`config.mk`:
```
export PLATFORM = asap7
export DESIGN_NAME = uart_tx
export DESIGN_NICKNAME = d
export VERILOG_FILES = /design/src/rtl/uart_tx.sv
export SDC_FILE = /design/constraint.sdc
export NUM_CORES = 1
export LEC_CHECK = 0
export ABC_AREA = 1
export BUFFER_PORTS_ARGS = -buffer_cell BUFx2_ASAP7_75t_R
export CORE_MARGIN = 2
export CORE_UTILIZATION = 42
export CORNER = TC
export CTS_BUF_LIST = BUFx4_ASAP7_75t_R BUFx8_ASAP7_75t_R
export CTS_CLUSTER_SIZE = 10
export DETAILED_ROUTE_END_ITERATION = 8
export SYNTH_ARGS = -nofsm -noshare
export SYNTH_HDL_FRONTEND = slang
export SYNTH_SLANG_ARGS = --single-unit
```
`constraint.sdc`:
```
# times in ps, capacitances in fF
create_clock -name CLK -period 430 [get_ports CLK]
set_clock_uncertainty 15 [all_clocks]
set_input_delay 107.5 -clock CLK [delete_from_list [all_inputs] [get_ports CLK]]
set_output_delay 107.5 -clock CLK [all_outputs]
set_load 2 [all_outputs]
```
`src/rtl/uart_tx.sv`:
```
// UART transmitter: start bit, DATA_WIDTH data bits LSB first, optional parity, one stop bit.
// CLK runs at the bit rate; TX_OUT and Busy are registered from the next state.
module uart_tx #(
    parameter int DATA_WIDTH = 8
) (
    input  logic                  CLK,
    input  logic                  RST,
    input  logic [DATA_WIDTH-1:0] P_DATA,
    input  logic                  Data_Valid,
    input  logic                  PAR_EN,
    input  logic                  PAR_TYP,
    output logic                  TX_OUT,
    output logic                  Busy
);

    localparam int CNT_W = (DATA_WIDTH > 1) ? $clog2(DATA_WIDTH) : 1;
    localparam logic [CNT_W-1:0] LAST_BIT = CNT_W'(DATA_WIDTH - 1);

    typedef enum logic [2:0] {
        IDLE,
        START,
        DATA,
        PARITY,
        STOP
    } state_t;

    state_t                state;
    logic [DATA_WIDTH-1:0] shift_reg;
    logic [DATA_WIDTH-1:0] par_data;
    logic [DATA_WIDTH-1:0] shift_nxt;
    logic                  par_en;
    logic                  par_typ;
    logic [CNT_W-1:0]      bit_cnt;

    function automatic logic parity_bit(input logic [DATA_WIDTH-1:0] d, input logic odd);
        return (^d) ^ odd;
    endfunction

    // shift_reg[0] is the data bit currently on the line, so the next one sits at bit 1
    assign shift_nxt = shift_reg >> 1;

    always_ff @(posedge CLK or negedge RST) begin
        if (!RST) begin
            state     <= IDLE;
            shift_reg <= '0;
            par_data  <= '0;
            par_en    <= 1'b0;
            par_typ   <= 1'b0;
            bit_cnt   <= '0;
            TX_OUT    <= 1'b1;
            Busy      <= 1'b0;
        end else begin
            case (state)
                // STOP accepts exactly like IDLE so frames can run back to back
                IDLE, STOP: begin
                    if (Data_Valid) begin
                        state     <= START;
                        shift_reg <= P_DATA;
                        par_data  <= P_DATA;
                        par_en    <= PAR_EN;
                        par_typ   <= PAR_TYP;
                        bit_cnt   <= '0;
                        TX_OUT    <= 1'b0;
                        Busy      <= 1'b1;
                    end else begin
                        state  <= IDLE;
                        TX_OUT <= 1'b1;
                        Busy   <= 1'b0;
                    end
                end
                START: begin
                    state  <= DATA;
                    TX_OUT <= shift_reg[0];
                    Busy   <= 1'b1;
                end
                DATA: begin
                    shift_reg <= shift_nxt;
                    Busy      <= 1'b1;
                    if (bit_cnt == LAST_BIT) begin
                        if (par_en) begin
                            state  <= PARITY;
                            TX_OUT <= parity_bit(par_data, par_typ);
                        end else begin
                            state  <= STOP;
                            TX_OUT <= 1'b1;
                        end
                    end else begin
                        bit_cnt <= bit_cnt + CNT_W'(1);
                        TX_OUT  <= shift_nxt[0];
                    end
                end
                PARITY: begin
                    state  <= STOP;
                    TX_OUT <= 1'b1;
                    Busy   <= 1'b1;
                end
                default: begin
                    state  <= IDLE;
                    TX_OUT <= 1'b1;
                    Busy   <= 1'b0;
                end
            endcase
        end
    end

endmodule

```
==> results of run 1 <==
[per-stage QoR]
stage / worst slack [ps] / utilization [%] / cells / power (mW) / area (µm²)
after floorplan: 182 / - / 154 / 0.313 / 19.9
after global placement: 126 / 51.4 / 213 / 0.330 / 22.1
after detailed placement: 122 / 51.4 / 213 / 0.333 / 22.1
after CTS: 154 / 52.5 / 217 / 0.374 / 22.6
after global routing: 143 / 52.5 / 217 / 0.387 / 22.6
final: 153 / 52.5 / 217 / 0.371 / 22.6
[metal layers]
| metal | up-vias | share of wire (%) | global-route usage (%) |
|---|---|---|---|
| M7 | - | 0 | 0 |
| M6 | 0 | 0 | 0 |
| M5 | 0 | 5.5 | 1.47 |
| M4 | 15 | 8.8 | 1.50 |
| M3 | 45 | 44 | 6.47 |
| M2 | 648 | 41 | 7.68 |
| M1 | 462 | - | - |
[path summary, 6_finish.rpt]
kind / from / to / slack [ps] / cells after the start
max: state[0] / bit_cnt[0] / 153 / 5
max in group asynchronous: RST / TX_OUT / 294 / 1
min in group CLK: shift_reg[7] / shift_reg[7] / 54 / 2
max reg2reg: state[0] / bit_cnt[0] / 153 / 5
min reg2reg: shift_reg[7] / shift_reg[7] / 54 / 2
min: RST / shift_reg[1] / 53 / 1
[report_power, final]
group / switching (mW) / internal [mW] / total (mW)
registers: 0.0256 / 0.118 / 0.144
logic: 0.0952 / 0.0905 / 0.186
clock network: 0.0206 / 0.0205 / 0.0411
[cell type report]
cell class                      instances  area (µm²)  share of cell area [%]
Sequential cell                        26        9.86                    43.6
Tap cell                               48        1.40                    6.19
Timing Repair Buffer                   14        1.02                    4.52
Inverter                               30        1.33                    5.87
Multi-Input combinational cell         69        7.38                    32.6
Clock buffer                            4       0.481                    2.13
Tie cell                               26        1.14                    5.03
[Yosys cell counts]
cell	n	area, µm²
AND2x2	10	0.875
AND3x1	3	0.262
AND3x2	1	0.102
AO21x1	13	1.14
AO21x2	1	0.102
AO221x1	7	1.02
AO32x1	2	0.233
AOI21x1	2	0.233
BUFx2	1	0.0729
BUFx3	2	0.175
DFFASRHQNx1	26	9.86
INVx1	29	1.27
INVx2	1	0.0583
NAND2x1	6	0.525
NAND2x2	2	0.292
NOR2x1	7	0.612
NOR2x2	1	0.146
OA211x2	2	0.233
OA21x2	2	0.204
OAI21x1	5	0.583
TIEHIx1	1	0.0437
XOR2x1	1	0.175
XOR2x2	4	0.642
[placed cells by master (no fill, tap or decap)]
cell type / Yosys / routed
OA211x2: 2 / 2
NOR2x1: 7 / 7
XOR2x2: 4 / 4
AO221x1: 7 / 7
DFFASRHQNx1: 26 / 26
AND3x1: 3 / 3
BUFx4: 0 / 3
NAND2x2: 2 / 2
AND3x2: 1 / 1
OA21x2: 2 / 2
NOR2x2: 1 / 1
NAND2x1: 6 / 6
AOI21x1: 2 / 2
INVx1: 29 / 29
BUFx2: 1 / 14
OAI21x1: 5 / 5
AO21x1: 13 / 13
AO21x2: 1 / 1
AND2x2: 10 / 10
XOR2x1: 1 / 1
AO32x1: 2 / 2
BUFx8: 0 / 1
INVx2: 1 / 1
TIEHIx1: 1 / 26
[kinds of logic after synthesis]
| group | count (synthesis) |
|---|---|
| DFF | 26 |
| buffers and inverters | 33 |
| AOI/OAI and AO/OA | 34 |
| xor gates and xnor gates | 5 |
| and+or+nand+nor | 30 |
| other | 1 |
[worst register-to-register path, delay by kind of cell, from the launching register on]
kind,cells,stage delay (ps)
simple gates,3,94
buf+inv,1,57
compound gates,1,16
flops,1,82
==> run metrics, run 1 <==
Crit path max-delay family simple AND/OR/NAND/NOR gates; DRT Wirelength 308 µm; Nets 183; Worst setup EP type flop; overall routing resource usage 3.50%; # setup viols final 0; Fin. Hold Viols 0; WP data required 455 ps; combinational family with the most area after synthesis compound AO/OA/AOI/OAI gates; # rows 24; later-pin clock latency in the skew report 54 ps; Post-CTS Hold Buffers 0; fill count 236; total of warnings raised by yosys 1; Die ar. 114 µm²; setup TNS 0 ps; post-CTS sizing 0; chip height 10.7 µm; vias in the first global route 1,130; CTS tree built; XOR/XNOR Fraction of Synth Area 4.33%; #FFs+latches synth 26; DRC viols 0; Setup CP Type flop to flop; routed len/inst 1.42 µm; max frequency 3.62 GHz; M4 wire len 27 µm; M2 wire length 125 µm; WHS 52.8 ps; Cells after Synth 129; simple-gate share of the synthesized area 14.9%; maximum root-to-sink buffer count 2; Initial Util 43.8%; Routed Antenna Nets 0; RePlAce Congestion 0.499; IO buf count 14; I/O pin cnt 15; clock root buffer BUFx4; share of cells above drive strength 1 24.9%; power density cells 16,400 nW/µm²; Hold/Removal Path Class input port to asynchronous set/reset pin; CP Max Fanout 14; minimum clock period 277 ps; Slowest cell on crit path DFFASRHQNx1; via count 1,170; largest net degree at the start of global routing 27; worst-path cell chain NAND2x2, NOR2x2, INVx1, AND3x1, AO21x1; worst relative slew slack 64.6%; post-synthesis adder-cell area fraction 0%; M3 WL post-DR 137 µm; sinks on the clock net 26; Post-DP HPWL 240 µm; CP arrival 302 ps; Max Transition Viols Final 0; clock buffer count from CTS 3; Tcrit/Tclk final 64.3%; Setup Buffers After CTS 0; Mapped Avg Cell Area 0.146 µm²; Layout area overhead 19.9%; Die Wd 10.7 µm; Buf+Inv Stages, Crit Path 1; drt via density 5.39; first-pass GRT wire length 506 µm; DRT iter0 DRCs 30; RSZ-0062 raised after global routing no; Crit path largest cell delay 82 ps; worst slew pin tran 113 ps; H-Tree Depth 1; total of max-cap violations 0; status finished clean; maximum vdd drop 0.00283 V; clock-pin transition on the worst setup and hold timing paths 27 ps; Overflow after GRT 0; sequential area share after synthesis 52.3%; # diodes 0; post-synth cell types 23; DR pass1 iterations 4; complex-gate fraction of the synthesized area 19.9%; Worst setup SP type flop; Core Area 43.0 µm²; synthesized area 18.9 µm²; leak pwr 12.8 nW
(Power assumes the default switching activity.)
==> inputs of run 2 (changes only) <==
==> constraint.sdc (replaced) <==
# times in ps, capacitances in fF
create_clock -name CLK -period 255 [get_ports CLK]
set_clock_uncertainty 15 [all_clocks]
set_input_delay 63.75 -clock CLK [delete_from_list [all_inputs] [get_ports CLK]]
set_output_delay 63.75 -clock CLK [all_outputs]
set_load 2 [all_outputs]
==> run metrics, run 2 (synthesis results as in run 1) <==
IO buf count 14 (unchanged); clock root buffer BUFx4; # rows 24 (unchanged); share of cells above drive strength 1 27.0% (+2.2 points); largest net degree at the start of global routing 27 (unchanged); total power 630 µW (+70%); chip height 10.7 µm (unchanged); Reg2Reg Launch Point par_data[5]; clock share of power 9.6% (-1.5 points); setup TNS 0 ps (unchanged); total of max-cap violations 0 (unchanged); P_int 386 µW (+68%); maximum vdd drop 0.00549 V (+94%); vias in the first global route 1,194 (+5.7%); fill count 234 (-0.85%); Sw Ratio 38.8% (+0.66 points); Die Wd 10.7 µm (unchanged); Layout area overhead 21.7%; DRT Wirelength 314 µm (+1.9%); Max Transition Viols Final 0 (unchanged); drt via density 5.55 (+2.8%); sinks on the clock net 26 (unchanged); Die ar. 114 µm² (unchanged); Post-CTS Hold Buffers 0 (unchanged); routed len/inst 1.41 µm (-0.35%); Buf+Inv Stages, Crit Path 0 (-1); Comb power frac 51.9% (+1.8 points); Worst setup EP type flop; max frequency 4.07 GHz (+12%); post-CTS sizing 0 (unchanged); first-pass GRT wire length 526 µm (+4.0%); Worst setup SP type flop; Initial Util 43.8% (unchanged); WHS 6.20 ps (-46.6 ps); Core Area 43.0 µm² (unchanged); worst-path cell chain XOR2x1, NAND2x1, AOI21x1, NOR2x1, AND2x2, OAI21x1, NAND2x2; clock buffer count from CTS 3 (unchanged); Overflow after GRT 0 (unchanged); RSZ-0062 raised after global routing no; power density cells 27,500 nW/µm² (+67%); Setup CP Type flop to flop; status finished clean; maximum root-to-sink buffer count 2 (unchanged); r2r setup slk 9 ps (-144 ps); worst slew pin tran 116 ps (+2.80 ps); via count 1,231 (+5.2%); CTS tree built; CP Max Fanout 4 (-10); path depth of the worst reg2reg path 7 (+2); Net Sw Power 244 µW (+73%); Fin. Hold Viols 0 (unchanged); FF-to-FF End TX_OUT; area occupied by multi-input gates 7.38 µm² (unchanged); stages on the worst setup path 7 (+2); I/O pin cnt 15 (unchanged); later-pin clock latency in the skew report 56 ps (+2 ps); overall routing resource usage 3.55% (+0.050 points); DR pass1 iterations 4 (unchanged); Nets 188 (+2.7%); DRT iter0 DRCs 31 (+3.3%); leak pwr 13.3 nW (+4.2%); most common cell after layout, fill and taps aside INVx1; DRC viols 0 (unchanged); Post-DP HPWL 244 µm (+1.5%); commonest cells after routing, fill and taps aside INVx1 (29), DFFASRHQNx1 (26), TIEHIx1 (26), BUFx2 (14), AO21x1 (13); CP arrival 269 ps (-33 ps); worst relative slew slack 63.7% (-0.87 points); Setup Buffers After CTS 0 (unchanged); RePlAce Congestion 0.505 (+1.0%); clock-pin transition on the worst setup and hold timing paths 29 ps (+2 ps); H-Tree Depth 1 (unchanged); Hold/Removal Path Class input port to asynchronous set/reset pin; Tcrit/Tclk final 96.4% (+32 points); # setup viols final 0 (unchanged); Routed Antenna Nets 0 (unchanged); Reg area 9.86 µm² (unchanged); Slowest cell on crit path DFFASRHQNx1; Crit path max-delay family flip-flops; Sequential Power Share 38.4% (-0.4 points); WP data required 278 ps (-177 ps); minimum clock period 246 ps (-30.7 ps); Crit path largest cell delay 80 ps (about the same); # diodes 0 (unchanged)
run 2: cell count changes in the layout (fill, tap and decap cells not counted), sizes merged:
| cell | previous run | this run |
|---|---|---|
| BUF | 18 | 22 |
| INV | 30 | 31 |
run 2: worst max-delay path by stage:
| stage | start | end | slack [ps] |
|---|---|---|---|
| 5_1_grt | state[0] | par_data[6] | 1 |
| 4_1_cts | state[0] | par_data[6] | 5 |
| 3_3_place_gp | state[0] | par_en | 11 |
| 6_report | par_data[5] | TX_OUT | 9 |
| 3_5_place_dp | state[0] | par_data[0] | 9 |
| 2_1_floorplan | par_data[5] | TX_OUT | 23 |
run 2: layout make-up:
class	instances	share of cell area, %
tie cells	26	4.96
multi-input cells	69	32.2
flip-flops and latches	26	43.0
inverters	30	5.79
clock buffers	3	1.34
well taps	48	6.10
repair buffers	19	6.36
clock inverters	1	0.318
run 2: power groups by stage:
stage               registers (mW)  clock network, mW  logic, mW
floorplan                    0.242                  0      0.285
global placement             0.246                  0      0.321
detailed placement           0.247                  0      0.324
CTS                          0.243             0.0622      0.326
global route                 0.247             0.0656      0.343
finish                       0.242             0.0606      0.327
run 2: per-layer routing:
metal	routed length, µm	vias up	global-route usage, %
M1	-	473	-
M2	127	690	7.45
M3	140	51	6.79
M4	25	17	1.36
M5	20	0	1.73
M6	0	0	0
M7	0	-	0
run 2: stage by stage:
stage                     utilization, %  instance area [µm²]  setup slack (ps)  instances
after floorplan                        -                 19.9              23.1        154
after global placement              52.2                 22.5              10.9        217
after detailed placement            52.2                 22.5              8.54        217
after CTS                           53.1                 22.8              4.80        221
after global routing                53.3                 22.9              1.17        222
final                               53.3                 22.9              9.17        222
==> inputs of run 3 (changes only) <==
--- a/config.mk
+++ b/config.mk
@@ -7,6 +7,7 @@
 export LEC_CHECK = 0
 export ABC_AREA = 1
 export BUFFER_PORTS_ARGS = -buffer_cell BUFx2_ASAP7_75t_R
+export CAP_MARGIN = 10
 export CORE_MARGIN = 2
 export CORE_UTILIZATION = 42
 export CORNER = TC
==> constraint.sdc (replaced) <==
# times in ps, capacitances in fF
create_clock -name CLK -period 255 [get_ports CLK]
set_clock_uncertainty 15 [all_clocks]
set_input_delay 25.5 -clock CLK [delete_from_list [all_inputs] [get_ports CLK]]
set_output_delay 25.5 -clock CLK [all_outputs]
set_load 2 [all_outputs]
==> run metrics, run 3 (synthesis results as in run 1) <==
via count 1,298 (+5.4%); Die Wd 10.7 µm (unchanged); total power 634 µW (+0.67%); setup TNS 0 ps (unchanged); Slowest cell on crit path DFFASRHQNx1; CP Max Fanout 4 (unchanged); maximum vdd drop 0.00508 V (-7.5%); WP data required 279 ps (about the same); worst-path cell chain XOR2x1, NAND2x1, AOI21x1, NOR2x1, AND2x2, OAI21x1, NAND2x2; M4 wire len 26 µm (+4.0%); Setup CP Type flop to flop; Nets 205 (+9.0%); Reg2Reg Launch Point par_data[4]; Comb power frac 52.4% (+0.5 points); largest net degree at the start of global routing 26 (-3.7%); M2 wire length 124 µm (-2.4%); Fin. Hold Viols 0 (unchanged); Max Transition Viols Final 0 (unchanged); # setup viols final 0 (unchanged); r2r setup slk 8 ps (-2 ps); worst relative slew slack 64.3% (+0.56 points); FF-to-FF End TX_OUT; M3 WL post-DR 159 µm (+14%); Net Sw Power 245 µW (+0.33%); total of max-cap violations 0 (unchanged); Initial Util 43.8% (unchanged); worst slew pin tran 114 ps (-1.79 ps); Final Instance Count excl. Fillers 239 (+7.7%); setup ws final 7.53 ps (-1.64 ps); I/O pin cnt 15 (unchanged); status finished clean; share of cells above drive strength 1 33.5% (+6.5 points); Buf+Inv Stages, Crit Path 0 (unchanged); DR pass1 iterations 4 (unchanged); leak pwr 14.6 nW (+9.2%); WHS 5.50 ps (-0.700 ps); path depth of the worst reg2reg path 7 (unchanged); IO buf count 14 (unchanged); sinks on the clock net 26 (unchanged); chip height 10.7 µm (unchanged); DRT Wirelength 331 µm (+5.4%); P_int 389 µW (+0.88%); Sw Ratio 38.7% (-0.13 points); Post-DP HPWL 243 µm (-0.37%); routed len/inst 1.38 µm (-2.1%); clock root buffer BUFx4; Final Instance Area 24.2 µm² (+5.6%); RePlAce Congestion 0.499 (-1.2%); DRC viols 0 (unchanged); # diodes 0 (unchanged); vias in the first global route 1,260 (+5.5%); fill count 227 (-3.0%); Crit path max-delay family flip-flops; Final Util 56.3% (+3.0 points); Area after DPL 22.4 µm² (-0.13%); max layer used M5; clock-pin transition on the worst setup and hold timing paths 27 ps (-2 ps); Die ar. 114 µm² (unchanged); Worst setup SP type flop; Crit path largest cell delay 79 ps (about the same); Core Area 43.0 µm² (unchanged); later-pin clock latency in the skew report 54 ps (about the same); RSZ-0062 raised after global routing yes; maximum root-to-sink buffer count 2 (unchanged); first-pass GRT wire length 546 µm (+3.8%); drt via density 5.43 (-2.1%); power density cells 26,200 nW/µm² (-4.7%); Worst setup EP type flop; CTS tree built; overall routing resource usage 3.71% (+0.16 points); clock buffer count from CTS 3 (unchanged); max frequency 4.04 GHz (-0.66%); Hold/Removal Path Class input port to asynchronous set/reset pin; post-CTS sizing 0 (unchanged); # rows 24 (unchanged); Layout area overhead 28.5%; Overflow after GRT 0 (unchanged); Routed Antenna Nets 0 (unchanged); CP arrival 271 ps (+2 ps); DRT iter0 DRCs 29 (-6.5%); Sequential Power Share 38.1% (-0.3 points); dpl ws 6.99 ps (-1.55 ps); clock share of power 9.5% (about the same); minimum clock period 247 ps (+1.64 ps); most common cell after layout, fill and taps aside BUFx2; commonest cells after routing, fill and taps aside BUFx2 (32), INVx1 (29), DFFASRHQNx1 (26), TIEHIx1 (26), AO21x1 (13); H-Tree Depth 1 (unchanged); Tcrit/Tclk final 97.0% (+0.64 points); Placed Cells 216 (-0.46%)
[run 3: cell type report]
type / instances / area [µm²] / area share [%]
well taps: 48 / 1.40 / 5.78
inverters: 30 / 1.33 / 5.48
tie cells: 26 / 1.14 / 4.70
clock buffers: 3 / 0.306 / 1.26
repair buffers: 36 / 2.74 / 11.3
clock inverters: 1 / 0.0729 / 0.301
flip-flops and latches: 26 / 9.86 / 40.7
multi-input cells: 69 / 7.38 / 30.5
[run 3: power by group through the flow]
stage	Clock [mW]	Sequential, mW	Combinational (mW)
after global placement	0	0.246	0.321
after CTS	0.0624	0.243	0.331
after detailed placement	0	0.247	0.325
final	0.0601	0.242	0.332
after floorplan	0	0.242	0.285
after global routing	0.0650	0.245	0.351
[run 3: worst reg2reg max path, stage by stage, from the launching register on]
cell and delay (ps):
DFFASRHQNx1 79, XOR2x1 38, NAND2x1 19, AOI21x1 14
NOR2x1 18, AND2x2 25, OAI21x1 13, NAND2x2 12
[run 3: repair_timing]
item                                   CTS  global route
setup buffers                            0             1
endpoints found under the hold margin   45             0
setup endpoints to repair                0             5
hold buffers                            18             0
[run 3: how the worst max path moves through the flow]
stage                start     endpoint  slack (ps)  cells after the start
5_1_grt        par_data[4]       TX_OUT          -2                      7
3_5_place_dp      state[0]  par_data[0]           7                      5
6_report       par_data[4]       TX_OUT           8                      7
3_3_place_gp      state[0]  par_data[6]          11                      5
4_1_cts           state[0]  par_data[0]           4                      5
2_1_floorplan  par_data[5]       TX_OUT          23                      7
[run 3: per-layer routing]
metal | vias to the layer above | global-route usage (%)
M2 | 723 | 7.51
M6 | 0 | 0
M7 | - | 0
M3 | 55 | 7.42
M1 | 506 | -
M5 | 0 | 1.84
M4 | 14 | 1.29
